File: src/rtl/vga_overlay_painter.sv
// Once-per-frame painter feeding the VGA pixel-write port: background raster, optional
// BCD glyph row, then a clipped square cursor, through a one-stage address->pixel pipeline.
module vga_overlay_painter #(
    parameter int SCREEN_W     = 320,
    parameter int SCREEN_H     = 240,
    parameter int NUM_DIGITS   = 4,
    parameter int GLYPH_W      = 18,
    parameter int GLYPH_H      = 18,
    parameter int DIGIT_X0     = 120,
    parameter int DIGIT_Y0     = 155,
    parameter int CURSOR_SIZE  = 4,
    parameter int CURSOR_COLOR = 0,
    parameter int COLOR_W      = 3,
    parameter int LEAD_BLANK   = 1
) (
    input  logic                    clk,
    input  logic                    iReset,
    input  logic                    V_SYNC,
    input  logic                    digits_en,
    input  logic [4*NUM_DIGITS-1:0] bcd,
    input  logic [8:0]              mouse_x,
    input  logic [7:0]              mouse_y,
    output logic [16:0]             bg_addr,
    input  logic [COLOR_W-1:0]      bg_q,
    output logic [12:0]             glyph_addr,
    input  logic [COLOR_W-1:0]      glyph_q,
    output logic [8:0]              x,
    output logic [7:0]              y,
    output logic [COLOR_W-1:0]      color,
    output logic                    writeEn,
    output logic                    busy,
    output logic                    frame_done,
    output logic                    overrun
);

    typedef enum logic [2:0] {ST_IDLE, ST_BG, ST_DIGITS, ST_CURSOR, ST_DONE} state_t;
    typedef enum logic [1:0] {SRC_NONE, SRC_BG, SRC_GLYPH, SRC_CURSOR} src_t;

    localparam int SLOT_W = (NUM_DIGITS > 1) ? $clog2(NUM_DIGITS) : 1;
    localparam logic [8:0]         BG_X_LAST  = 9'(SCREEN_W - 1);
    localparam logic [7:0]         BG_Y_LAST  = 8'(SCREEN_H - 1);
    localparam logic [8:0]         GL_X_LAST  = 9'(GLYPH_W - 1);
    localparam logic [7:0]         GL_Y_LAST  = 8'(GLYPH_H - 1);
    localparam logic [8:0]         CUR_X_LAST = 9'(CURSOR_SIZE - 1);
    localparam logic [7:0]         CUR_Y_LAST = 8'(CURSOR_SIZE - 1);
    localparam logic [8:0]         HALF_X     = 9'(CURSOR_SIZE / 2);
    localparam logic [7:0]         HALF_Y     = 8'(CURSOR_SIZE / 2);
    localparam logic [9:0]         SCREEN_W_L = 10'(SCREEN_W);
    localparam logic [8:0]         SCREEN_H_L = 9'(SCREEN_H);
    localparam logic [8:0]         DIGIT_X0_L = 9'(DIGIT_X0);
    localparam logic [7:0]         DIGIT_Y0_L = 8'(DIGIT_Y0);
    localparam logic [8:0]         GLYPH_W_L  = 9'(GLYPH_W);
    localparam logic [12:0]        GLYPH_AREA = 13'(GLYPH_W * GLYPH_H);
    localparam logic [SLOT_W-1:0]  SLOT_LAST  = SLOT_W'(NUM_DIGITS - 1);
    localparam logic [SLOT_W-1:0]  SLOT_ONE   = SLOT_W'(1);
    localparam logic [COLOR_W-1:0] CUR_COLOR  = COLOR_W'(CURSOR_COLOR);

    // Slot 0 is the most significant nibble.
    function automatic logic [3:0] nibble_at(input logic [4*NUM_DIGITS-1:0] v, input int s);
        return v[4*(NUM_DIGITS-1-s) +: 4];
    endfunction

    function automatic logic [12:0] glyph_base(input logic [3:0] nib);
        return {9'd0, nib} * GLYPH_AREA;
    endfunction

    // A slot is drawn unless its nibble is invalid BCD or it is a leading zero (last slot always shown).
    function automatic logic [NUM_DIGITS-1:0] slot_mask(input logic [4*NUM_DIGITS-1:0] v);
        logic [NUM_DIGITS-1:0] m;
        logic                  leading;
        logic [3:0]            nib;
        m       = {NUM_DIGITS{1'b0}};
        leading = 1'b1;
        for (int s = 0; s < NUM_DIGITS; s++) begin
            nib = nibble_at(v, s);
            if (nib > 4'd9) begin
                m[s] = 1'b0;
            end else if ((LEAD_BLANK != 0) && (nib == 4'd0) && leading && (s < NUM_DIGITS - 1)) begin
                m[s] = 1'b0;
            end else begin
                m[s] = 1'b1;
            end
            if (nib != 4'd0) begin
                leading = 1'b0;
            end
        end
        return m;
    endfunction

    state_t                  state_r;
    src_t                    src_r;
    logic                    vs_prev_r, digits_en_r;
    logic [4*NUM_DIGITS-1:0] bcd_r;
    logic [NUM_DIGITS-1:0]   mask_r;
    logic [8:0]              ox_r, cx_r, slot_x_r, px_r;
    logic [7:0]              oy_r, cy_r, py_r;
    logic [SLOT_W-1:0]       slot_r;
    logic [16:0]             bg_addr_r;
    logic [12:0]             glyph_addr_r;
    logic                    we_r, busy_r, frame_done_r, overrun_r;
    logic                    frame_start_s;
    logic [9:0]              cur_x_s;
    logic [8:0]              cur_y_s;

    assign frame_start_s = vs_prev_r & ~V_SYNC;
    // Widened so off-screen cursor cells are clipped rather than wrapped.
    assign cur_x_s = {1'b0, ox_r} + {1'b0, cx_r};
    assign cur_y_s = {1'b0, oy_r} + {1'b0, cy_r};

    // Frame FSM: stage 0 scan counters/addresses and stage 1 pixel registers.
    always_ff @(posedge clk) begin
        if (iReset) begin
            state_r      <= ST_IDLE;
            src_r        <= SRC_NONE;
            vs_prev_r    <= 1'b1;
            digits_en_r  <= 1'b0;
            bcd_r        <= {(4*NUM_DIGITS){1'b0}};
            mask_r       <= {NUM_DIGITS{1'b0}};
            ox_r         <= 9'd0;
            oy_r         <= 8'd0;
            cx_r         <= 9'd0;
            cy_r         <= 8'd0;
            slot_r       <= {SLOT_W{1'b0}};
            slot_x_r     <= 9'd0;
            bg_addr_r    <= 17'd0;
            glyph_addr_r <= 13'd0;
            px_r         <= 9'd0;
            py_r         <= 8'd0;
            we_r         <= 1'b0;
            busy_r       <= 1'b0;
            frame_done_r <= 1'b0;
            overrun_r    <= 1'b0;
        end else begin
            vs_prev_r    <= V_SYNC;
            overrun_r    <= frame_start_s && (state_r != ST_IDLE);
            frame_done_r <= 1'b0;
            case (state_r)
                ST_IDLE: begin
                    we_r  <= 1'b0;
                    src_r <= SRC_NONE;
                    if (frame_start_s) begin
                        digits_en_r  <= digits_en;
                        bcd_r        <= bcd;
                        mask_r       <= slot_mask(bcd);
                        ox_r         <= (mouse_x >= HALF_X) ? (mouse_x - HALF_X) : 9'd0;
                        oy_r         <= (mouse_y >= HALF_Y) ? (mouse_y - HALF_Y) : 8'd0;
                        cx_r         <= 9'd0;
                        cy_r         <= 8'd0;
                        slot_r       <= {SLOT_W{1'b0}};
                        bg_addr_r    <= 17'd0;
                        glyph_addr_r <= 13'd0;
                        busy_r       <= 1'b1;
                        state_r      <= ST_BG;
                    end
                end
                ST_BG: begin
                    px_r  <= cx_r;
                    py_r  <= cy_r;
                    we_r  <= 1'b1;
                    src_r <= SRC_BG;
                    if (cx_r == BG_X_LAST) begin
                        cx_r <= 9'd0;
                        if (cy_r == BG_Y_LAST) begin
                            cy_r         <= 8'd0;
                            slot_r       <= {SLOT_W{1'b0}};
                            slot_x_r     <= DIGIT_X0_L;
                            glyph_addr_r <= glyph_base(nibble_at(bcd_r, 0));
                            state_r      <= digits_en_r ? ST_DIGITS : ST_CURSOR;
                        end else begin
                            cy_r      <= cy_r + 8'd1;
                            bg_addr_r <= bg_addr_r + 17'd1;
                        end
                    end else begin
                        cx_r      <= cx_r + 9'd1;
                        bg_addr_r <= bg_addr_r + 17'd1;
                    end
                end
                ST_DIGITS: begin
                    px_r  <= slot_x_r + cx_r;
                    py_r  <= DIGIT_Y0_L + cy_r;
                    we_r  <= mask_r[slot_r];
                    src_r <= SRC_GLYPH;
                    if (cx_r == GL_X_LAST) begin
                        cx_r <= 9'd0;
                        if (cy_r == GL_Y_LAST) begin
                            cy_r <= 8'd0;
                            if (slot_r == SLOT_LAST) begin
                                state_r <= ST_CURSOR;
                            end else begin
                                slot_r       <= slot_r + SLOT_ONE;
                                slot_x_r     <= slot_x_r + GLYPH_W_L;
                                glyph_addr_r <= glyph_base(nibble_at(bcd_r, int'(slot_r) + 1));
                            end
                        end else begin
                            cy_r         <= cy_r + 8'd1;
                            glyph_addr_r <= glyph_addr_r + 13'd1;
                        end
                    end else begin
                        cx_r         <= cx_r + 9'd1;
                        glyph_addr_r <= glyph_addr_r + 13'd1;
                    end
                end
                ST_CURSOR: begin
                    px_r  <= cur_x_s[8:0];
                    py_r  <= cur_y_s[7:0];
                    we_r  <= (cur_x_s < SCREEN_W_L) && (cur_y_s < SCREEN_H_L);
                    src_r <= SRC_CURSOR;
                    if (cx_r == CUR_X_LAST) begin
                        cx_r <= 9'd0;
                        if (cy_r == CUR_Y_LAST) begin
                            cy_r    <= 8'd0;
                            state_r <= ST_DONE;
                        end else begin
                            cy_r <= cy_r + 8'd1;
                        end
                    end else begin
                        cx_r <= cx_r + 9'd1;
                    end
                end
                ST_DONE: begin
                    we_r         <= 1'b0;
                    src_r        <= SRC_NONE;
                    frame_done_r <= 1'b1;
                    busy_r       <= 1'b0;
                    state_r      <= ST_IDLE;
                end
                default: begin
                    we_r    <= 1'b0;
                    src_r   <= SRC_NONE;
                    busy_r  <= 1'b0;
                    state_r <= ST_IDLE;
                end
            endcase
        end
    end

    // Pixel colour follows the stage-1 source tag; ROM data is already aligned to it.
    always_comb begin
        color = {COLOR_W{1'b0}};
        case (src_r)
            SRC_BG:     color = bg_q;
            SRC_GLYPH:  color = glyph_q;
            SRC_CURSOR: color = CUR_COLOR;
            default:    color = {COLOR_W{1'b0}};
        endcase
    end

    assign bg_addr    = bg_addr_r;
    assign glyph_addr = glyph_addr_r;
    assign x          = px_r;
    assign y          = py_r;
    assign writeEn    = we_r;
    assign busy       = busy_r;
    assign frame_done = frame_done_r;
    assign overrun    = overrun_r;

endmodule
File: config.mk
export PLATFORM = ihp-sg13g2
export DESIGN_NAME = vga_overlay_painter
export DESIGN_NICKNAME = d
export VERILOG_FILES = /design/src/rtl/vga_overlay_painter.sv
export SDC_FILE = /design/constraint.sdc
export NUM_CORES = 1
export LEC_CHECK = 0
export ABC_AREA = 1
export BUFFER_PORTS_ARGS = -buffer_cell sg13g2_buf_2
export CAP_MARGIN = 20
export CORE_AREA = 18 18 184 187
export CTS_CLUSTER_DIAMETER = 100
export DETAILED_ROUTE_END_ITERATION = 10
export DIE_AREA = 0 0 202 205
export PLACE_DENSITY = 0.7
export SYNTH_ARGS = -nofsm -noshare
export SYNTH_HDL_FRONTEND = slang
export SYNTH_SLANG_ARGS = --single-unit
File: constraint.sdc
create_clock -name clk -period 2.2 [get_ports clk]
set_clock_uncertainty 0.1 [all_clocks]
set_input_delay 0.33 -clock clk [delete_from_list [all_inputs] [get_ports clk]]
set_output_delay 0.33 -clock clk [all_outputs]
set_load 0.01 [all_outputs]
==> results of run 1 <==
[power breakdown]
group	total (uW)	switching [uW]	internal, uW
logic	2230	1470	755
registers	3850	233	3620
clock network	3010	851	2160
[metrics by stage]
| step | setup WS [ps] | utilization [%] | std cells | power (uW) |
|---|---|---|---|---|
| final | 283.2 | 60.92 | 1275 | 9089 |
| after CTS | 298.6 | 60.92 | 1275 | 9113 |
| after global placement | 289.7 | 55.34 | 1220 | 6051 |
| after detailed placement | 218.0 | 55.34 | 1220 | 6085 |
| after global routing | 53.58 | 60.92 | 1275 | 9548 |
| after floorplan | 477.5 | - | 1110 | 5286 |
[worst paths after layout]
kind | endpoint | depth (start not counted) | slack, ps
worst min register to register | bcd_r[8] | 2 | 190
worst max register to register | glyph_addr[4] | 13 | 280
worst min-delay path | ox_r[0] | 3 | 40
worst max-delay path | glyph_addr[4] | 13 | 280
[final cells by class]
| type | count | area [sq um] | area share, % |
|---|---|---|---|
| clock buffer | 49 | 1504 | 8.964 |
| clock inverter | 6 | 32.66 | 0.1946 |
| inverter | 136 | 776.6 | 4.628 |
| multi-input combinational | 688 | 6325 | 37.69 |
| sequential | 122 | 5977 | 35.62 |
| tie | 122 | 885.4 | 5.277 |
| timing repair buffer | 152 | 1279 | 7.623 |
[worst max-delay path, delay by kind of cell, from the launching register on]
kind / cells / cell delay (ps)
flip-flops: 1 / 240
buffers and inverters: 5 / 690
AND/OR/NAND/NOR: 5 / 570
AO/OA/AOI/OAI: 3 / 190
[cell usage in the layout, fill, tap and decap left out, drive strengths merged]
cell type,netlist,final
buf,42,201
nand2,158,158
inv,136,142
dfrbpq,122,122
tiehi,1,122
nor2,110,110
o21ai,101,101
a21oi,86,86
nor3,51,51
nand3,37,37
xor2,24,24
a221oi,21,21
xnor2,20,20
nand2b,17,17
nor2b,12,12
a22oi,11,11
nor4,8,8
nand3b,8,8
and2,7,7
nand4,6,6
a21o,5,5
and3,5,5
or2,1,1
[sequential cells by signal (all words and copies together) (netlist names)]
name,flops
x,9
slot_x_r,8
y,8
cx_r,9
busy,1
ox_r,9
src_r,2
state_r,3
writeEn,1
overrun,1
bg_addr,17
cy_r,8
digits_en_r,1
bcd_r,16
mask_r,4
frame_done,1
glyph_addr,13
vs_prev_r,1
slot_r,2
oy_r,8
[synth_stat cells]
master    count  area, sq um
buf_1        25        181.4
nor3_2        4        65.32
nor3_1       47        426.4
and2_1        7        63.50
nand2b_1     17        154.2
a221oi_1     21        304.8
nor2_1       99        718.5
a21oi_1      86        780.2
nand4_1       6        65.32
inv_2        11        79.83
nor2b_2       1        12.70
and3_1        5        63.50
o21ai_1     101        916.3
buf_2         6        54.43
nor2b_1      11        99.79
inv_1       122        664.1
tiehi         1        7.258
nor4_1        8        87.09
nand2_2       9        97.98
nand3_1      37        335.7
xor2_1       24        348.4
buf_4         7        101.6
a21o_1        5        63.50
nand3b_1      8        101.6
or2_1         1        9.072
inv_4         3        32.66
dfrbpq_1    122         5977
buf_8         4        94.35
nand2_1     149         1081
a22oi_1      11        119.3
xnor2_1      20        290.3
nor2_2       11        119.8
[metal layers]
layer | routed length, um | part of all wire (%)
Metal4 | 963 | 3.3
Metal3 | 13460 | 47
Metal5 | 0 | 0
Metal2 | 14530 | 50
[cells by family after synthesis]
kind of cell	count (synthesis)	share of synthesized area, %
AOI/OAI and AO/OA	224	16.16
and+or+nand+nor	420	25.91
buffers and inverters	178	8.940
xor gates and xnor gates	44	4.725
DFF	122	44.22
other	1	0.05369
==> metrics.txt, run 1 <==
result of the run finished with violations; violated checks max-fanout violations; Metal2 demand-to-capacity share in global routing 22.88%; type of the worst min-delay path in2reg; WL final 28.95 mm; TritonCTS clock tree built; slowest cell on the critical path dfrbpq_1; Rel. slew slack 82.54%; sort of element at the end of the critical path flop; die area 41410 sq um; pins over their fanout limit 1; cells along the critical path inv_1 -> nor2_1 -> inv_2 -> nor2_1 -> nor2_1 -> inv_1 -> nor2_1 -> nor3_1 -> buf_1 -> buf_1 -> o21ai_1 -> o21ai_1 -> a21oi_1; Syn-to-layout area delta 24.13%; global placer's final weighted congestion 0.5208; kind of critical path reg2reg; most used routing layer in global routing Metal2; number of sinks driven by the clock tree roughly 120; Die Span X 202 um; diode count 0; number of synthesized register bits between 100 and 150; r2r startpoint state_r[1]; Initial Util 49.08%; setup violation total in the final timing report 0; final clock period utilization by the worst path 87.13%; CP most frequent cell nor2_1; total vias in the final route roughly 7200; nature of the critical path startpoint flop; post-DR wirelength/cell 22.71 um; wire length of the first global-routing pass 45.53 mm; Clk Tree Root Cell buf_8; Worst-Margin Slew 437.7 ps; cell row count 44; Metal3 usage in global routing between 10% and 20%; share of post-route cells with drive strength above 1 about 15%; arrival time at the worst endpoint ~2000 ps; number of levels the H-tree was split into 5; post-CTS setup repair buffer count 0; initial antenna violation count 0; share of synthesized area occupied by flip-flops and latches 44.22%; Peak VDD IR 10630 uV; post-route ant nets 0; required time worst endpoint 2340 ps; count of mapped cells out of synthesis 989; number of clock buffers inserted by TritonCTS 49; Avg Synthesized Cell Area 13.67 sq um; tapcells inserted 0; clock transition at the registers of the reported paths roughly 20 ps; DP Wirelength 23.30 mm; largest net degree at the start of global routing 17; # DRC 0; Pre-antenna DRT Iters 5; Pins Over Slew Limit 0; hold path start mouse_x[0]; critical-path maximum fanout 8; filler instances 1519; 1st-iter DRT viols 373; clock insertion delay at the later pin of the skew report 370 ps; Post-Synthesis Cell Area 13520 sq um; achievable frequency 521.7 MHz; Metal4 Track Usage GR 0.06515%; global route overflow 0; I/O pin cnt just under 100; maximum root-to-sink buffer count 3; worst hold slack after final layout a little over 40 ps; number of hold-repair buffers added at the cts stage 0; final period demand of the worst path around 1900 ps; # resized after CTS 0; Critical Path Source state_r[1]; GR Util All Layers 9.444%; static leakage power 0.7567 uW; net count reported at finish roughly 1300; Die Span Y between 200 and 250 um; critical path's largest stage delay 240 ps; final hold violation count 0; Via density 5.631; count of port buffers added during placement between 90 and 100; cell area after placement between 15000 and 20000 sq um; setup repair after global routing missed its margin false; standard cell core area 27540 sq um; number of global-route vias before repair 7187; TNS Setup 0 ps; final design area excluding fillers 16780 sq um; Synth cell types 32; yosys warns 1; total power per unit cell area 541.7 nW/um^2; max-cap check violation count 0
Note: power is estimated with default switching activity, not from simulation.
==> run 2, diff against run 1 <==
Settings changed: CORE_AREA 18 18 184 187 to 25 25 191 194, DIE_AREA 0 0 202 205 to 0 0 216 219, SKIP_LAST_GASP set to 1.
==> metrics.txt, run 2 (synthesized netlist as in run 1, its figures left out) <==
Metal3 wire length 13.96 mm; nature of the critical path startpoint flop; tapcells inserted 0; required time worst endpoint roughly 2300 ps; Core Util, Final 61.01%; result of the run finished with violations; final hold violation count 0; clock insertion delay at the later pin of the skew report 370 ps; post-route Metal2 wirelength 14.71 mm; CP most frequent cell nor2_1; register-to-register setup slack 230 ps; global placer's final weighted congestion 0.5436; # DRC 0; Syn-to-layout area delta 23.95%; wire length of the first global-routing pass 46.53 mm; WL final 29.51 mm; Pins Over Slew Limit 0; clock transition at the registers of the reported paths 30 ps; Die Span Y 219 um; share of post-route cells with drive strength above 1 approximately 15%; cell family with the largest share of critical-path delay simple AND/OR/NAND/NOR gates; number of sinks driven by the clock tree around 120; TNS Setup 0 ps; global route overflow 0; setup violation total in the final timing report 0; number of global-route vias before repair 7302; critical-path maximum fanout 7; sort of element at the end of the critical path flop; maximum root-to-sink buffer count 3; type of the worst min-delay path in2reg; Die Span X 216 um; setup repair after global routing missed its margin false; diode count 0; standard cell core area roughly 27000 sq um; Buf/Inv on CP 4; top library cells by usage in the layout, fill and taps aside nand2_1 (149), inv_1 (128), dfrbpq_1 (122), tiehi (122), o21ai_1 (101); cell row count 44; net count reported at finish about 1300; Via density 5.611; Worst-Margin Slew 432.2 ps; final period demand of the worst path 1966 ps; largest net degree at the start of global routing 17; kind of critical path reg2reg; Metal2 demand-to-capacity share in global routing just under 20%; arrival time at the worst endpoint 2100 ps; most frequent standard cell in the layout excluding fill and tap cells nand2_1; Peak VDD IR 8573 uV; static leakage power between 0.7 and 0.8 uW; cells along the critical path inv_1 -> nor2_1 -> inv_2 -> nor2_1 -> inv_2 -> a21oi_1 -> nor2_1 -> nand2_1 -> nor2_2 -> inv_2 -> nor2_2 -> nand4_1 -> nor2_1 -> nor3_1; post-DR wirelength/cell 23.22 um; pins over their fanout limit 1; initial antenna violation count 0; filler instances roughly 1500; I/O pin cnt 97; 1st-iter DRT viols 289; GR Util All Layers 8.382%; count of port buffers added during placement 96; Metal4 Track Usage GR 0.09280%; Metal3 usage in global routing ~14%; violated checks max-fanout violations; TritonCTS clock tree built; achievable frequency 508.7 MHz; Rel. slew slack 82.76%; total power per unit cell area 544.6 nW/um^2; Metal4 routed wirelength just over 800 um; total vias in the final route 7131; number of clock buffers inserted by TritonCTS 49; DP Wirelength 23.38 mm; most used routing layer in global routing Metal2; final clock period utilization by the worst path about 90%; post-route ant nets 0; Clk Tree Root Cell buf_8; critical path's largest stage delay approximately 300 ps; die area 47300 sq um; post-CTS setup repair buffer count 0; Initial Util 49.22%; max-cap check violation count 0; Pre-antenna DRT Iters 5; Largest register FFs 17; slowest cell on the critical path nor2_1; number of levels the H-tree was split into 5
[run 2: cell types whose count changed in the layout (fill, tap and decap cells not counted)]
| cell | delta |
|---|---|
| buf_1 | -4 |
| nor2_2 | +1 |
| nor2_1 | -1 |
[run 2: final cells by class]
cell class / instances / area, sq um / area share [%]
clock buffers: 49 / 1504 / 8.978
clock inverters: 6 / 32.66 / 0.1949
inverters: 136 / 776.6 / 4.635
multi-input cells: 688 / 6329 / 37.77
flip-flops and latches: 122 / 5977 / 35.67
tie cells: 122 / 885.4 / 5.285
repair buffers: 148 / 1250 / 7.462
[run 2: path summary, 6_finish.rpt]
kind                       to       start  cells past startpoint
setup / recovery      cy_r[6]  state_r[1]                     14
hold / removal    digits_en_r   digits_en                      3
setup reg to reg      cy_r[6]  state_r[1]                     14
hold reg to reg      bcd_r[4]    bcd_r[4]                      2
[run 2: per-layer routing]
metal   part of all wire (%)  vias to the layer above
Metal5                 0.058                        -
Metal4                   2.8                        2
Metal3                    47                      141
Metal2                    50                     3192
Metal1                     -                     3796
[run 2: per-stage QoR]
step	hold WS, ps	area, sq um	setup WS (ps)	total power [uW]	cells
finish	33.79	16750	234.3	9124	1271
global route	12.39	16750	54.72	9576	1271
CTS	13.66	16750	193.1	9142	1271
detailed placement	181.9	15210	189.6	6088	1216
global placement	178.7	15210	231.0	6065	1216
floorplan	166.7	14400	477.5	5286	1110
[run 2: repair_timing]
item | 4_1_cts | 5_1_grt
endpoints found under the setup margin | 0 | 4
resized for setup | 0 | 1
hold buffers | 0 | 0
[run 2: where the power goes]
| part | internal, uW | switching [uW] | total, uW |
|---|---|---|---|
| registers | 3620 | 237 | 3850 |
| logic | 745 | 1490 | 2240 |
| clock network | 2160 | 872 | 3030 |
[run 2: worst min-delay path: stages]
cell and delay [ps]:
buf_2 60, nand2_1 40, o21ai_1 40
==> run 3, diff against run 2 <==
Settings changed: ABC_AREA 1 to unset, CORE_AREA 25 25 191 194 to 25 25 197 200, DIE_AREA 0 0 216 219 to 0 0 222 225.
==> metrics.txt, run 3 <==
setup violation total in the final timing report 0; diode count 0; cell row count 45; Peak VDD IR 10280 uV; r2r startpoint cy_r[2]; worst hold slack after final layout 38.56 ps; largest family of logic cells by synthesized area simple AND/OR/NAND/NOR gates; die area between 40000 and 50000 sq um; number of synthesized register bits 122; I/O pin cnt 97; maximum root-to-sink buffer count 3; Worst-Margin Slew 412.0 ps; total power per unit cell area 477.2 nW/um^2; footprint of the multi-input gates ~7400 sq um; Clk Tree Root Cell buf_8; filler instances 1612; Pre-antenna DRT Iters 5; global route overflow 0; result of the run finished with violations; top post-synthesis cells by area dfrbpq_1 (41%), o21ai_1 (6.7%), nor2_1 (5.3%); max-cap check violation count 0; Die Span Y 225 um; net count reported at finish 1344; pins over their fanout limit 1; hold endpoint oy_r[1]; most instantiated library cell after synthesis dfrbpq_1; depth of the worst register-to-register path 12; final period demand of the worst path 2043 ps; area fraction of the dominant cell type after synthesis between 40% and 50%; Setup WS pre-CTS 99.11 ps; Syn-to-layout area delta 22.20%; type of the worst min-delay path in2reg; violated checks max-fanout violations; share of synthesized area occupied by flip-flops and latches 41.16%; Largest register FFs 17; clock transition at the registers of the reported paths 20 ps; setup repair after global routing missed its margin true; clock insertion delay at the later pin of the skew report 370 ps; Synth area leader dfrbpq_1; GR Util All Layers 8.584%; number of global-route vias before repair 7670; Synth cell types 32; commonest cells in the netlist dfrbpq_1 (122), o21ai_1 (107), nor2_1 (106); hold path start mouse_y[1]; post-route Metal2 wirelength between 15 and 20 mm; flip-flop and latch area 5977 sq um; TritonCTS clock tree built; kind of critical path reg2reg; Rel. slew slack 83.57%; total vias in the final route 7679; Core Util, Final 60.88%; PnR worst setup slack 156.8 ps; # DRC 0; Total Power 8469 uW; WL final 31.87 mm; initial antenna violation count 0; number of levels the H-tree was split into 5; final hold violation count 0; achievable frequency approximately 500 MHz; count of port buffers added during placement 96; sort of element at the end of the critical path flop; share of post-route cells with drive strength above 1 roughly 12%; global placer's final weighted congestion 0.5431; simple-gate share of the synthesized area between 20 and 25%; Initial Util about half; TNS Setup 0 ps; Metal4 routed wirelength around 960 um; yosys warns 1; arrival time at the worst endpoint 2190 ps; Die Span X 222 um; required time worst endpoint between 2000 and 2500 ps; Avg Synthesized Cell Area 14.00 sq um; Via density 5.884; standard cell core area a little under 30000 sq um; top library cells by usage in the layout, fill and taps aside dfrbpq_1 (122), tiehi (122), o21ai_1 (107); compound-gate portion of the synthesized area about 18%; post-route ant nets 0; register-to-register setup slack around 160 ps; wire length of the first global-routing pass 50.42 mm; count of mapped cells out of synthesis 1037; number of sinks driven by the clock tree between 100 and 150; xor and xnor area share after synthesis under 10%; Crit Reg-Reg Endpoint y[7]; Pins Over Slew Limit 0; mux cell area share after synthesis 1.762%; 1st-iter DRT viols 441; Metal3 wire length 14.44 mm; number of clock buffers inserted by TritonCTS 49; critical-path maximum fanout 8; largest net degree at the start of global routing 17; post-DR wirelength/cell 24.42 um; DP Wirelength 24.96 mm; number of cells traversed by the worst hold path 2; Post-Synthesis Cell Area 14520 sq um; static leakage power roughly 0.8 uW; nature of the critical path startpoint flop; tapcells inserted 0; final clock period utilization by the worst path between 90 and 100%; most frequently used flop master after synthesis dfrbpq_1
[run 3: cell types whose count changed after synthesis, moves of 13 or more]
cell     before  now
a22oi_1      11   40
and2_1        7   24
buf_1        25   84
inv_1       122   54
nand2_1     149   86
nor2b_1      11   25
nor3_1       47   34
nor4_1        8   21
or2_1         1   15
xnor2_1      20   39
[run 3: kinds of logic (layout without fill, tap and decap cells)]
logic type	after synthesis	in the layout
flops	122	122
buf+inv	156	303
other cells	1	122
xor+xnor	74	74
mux	13	13
simple gates	413	413
compound gates	258	258
[run 3: through the flow]
stage,cell area (sq um),std cells
3_5_place_dp,16140,1243
5_1_grt,17750,1305
2_1_floorplan,15400,1158
4_1_cts,17690,1299
6_report,17750,1305
3_3_place_gp,16140,1243
[run 3: worst max-delay path by stage]
| stage | start | endpoint | slack (ps) | cells after the start |
|---|---|---|---|---|
| finish | cy_r[2] | y[7] | 160 | 12 |
| global route | cy_r[2] | y[7] | -4 | 12 |
| CTS | cy_r[2] | y[7] | 60 | 10 |
| detailed placement | cy_r[2] | y[7] | 100 | 10 |
| global placement | cy_r[2] | y[7] | 190 | 10 |
| floorplan | cy_r[3] | slot_x_r[8] | 370 | 12 |
[run 3: final cells by class]
cell class                      count  share of cell area [%]
Multi-Input combinational cell    758                   41.97
Sequential cell                   122                   33.68
Timing Repair Buffer              194                   9.048
Clock buffer                       49                   8.476
Tie cell                          122                   4.989
Inverter                           54                   1.656
Clock inverter                      6                  0.1840
[run 3: report_power, final]
group / internal [uW] / total [uW] / switching [uW]
logic: 664 / 1760 / 1100
registers: 3480 / 3690 / 211
clock network: 2160 / 3020 / 861
total: 6300 / 8470 / 2170
[run 3: critical path, cell delays in order (launching register included)]
cell      delay, ps
dfrbpq_1        220
buf_1           170
buf_1           110
nand3_1          40
nand3_1         210
o21ai_1         200
buf_2           130
nand3_1          80
a21o_1          130
a22oi_1         150
xnor2_1         130
o21ai_1         130
nor2b_1         120
[run 3: repair_timing]
item / in CTS / in global routing
hold endpoints to repair: 1 / 0
setup buffers: 0 / 6
resized for setup: 0 / 1
hold buffers: 1 / 0
endpoints found under the setup margin: 0 / 18
[run 3: routing by layer]
layer   share of wire [%]  track usage [%]
Metal2                 52            20.89
Metal5              0.072                0
Metal3                 45            14.02
Metal4                3.0          0.03477
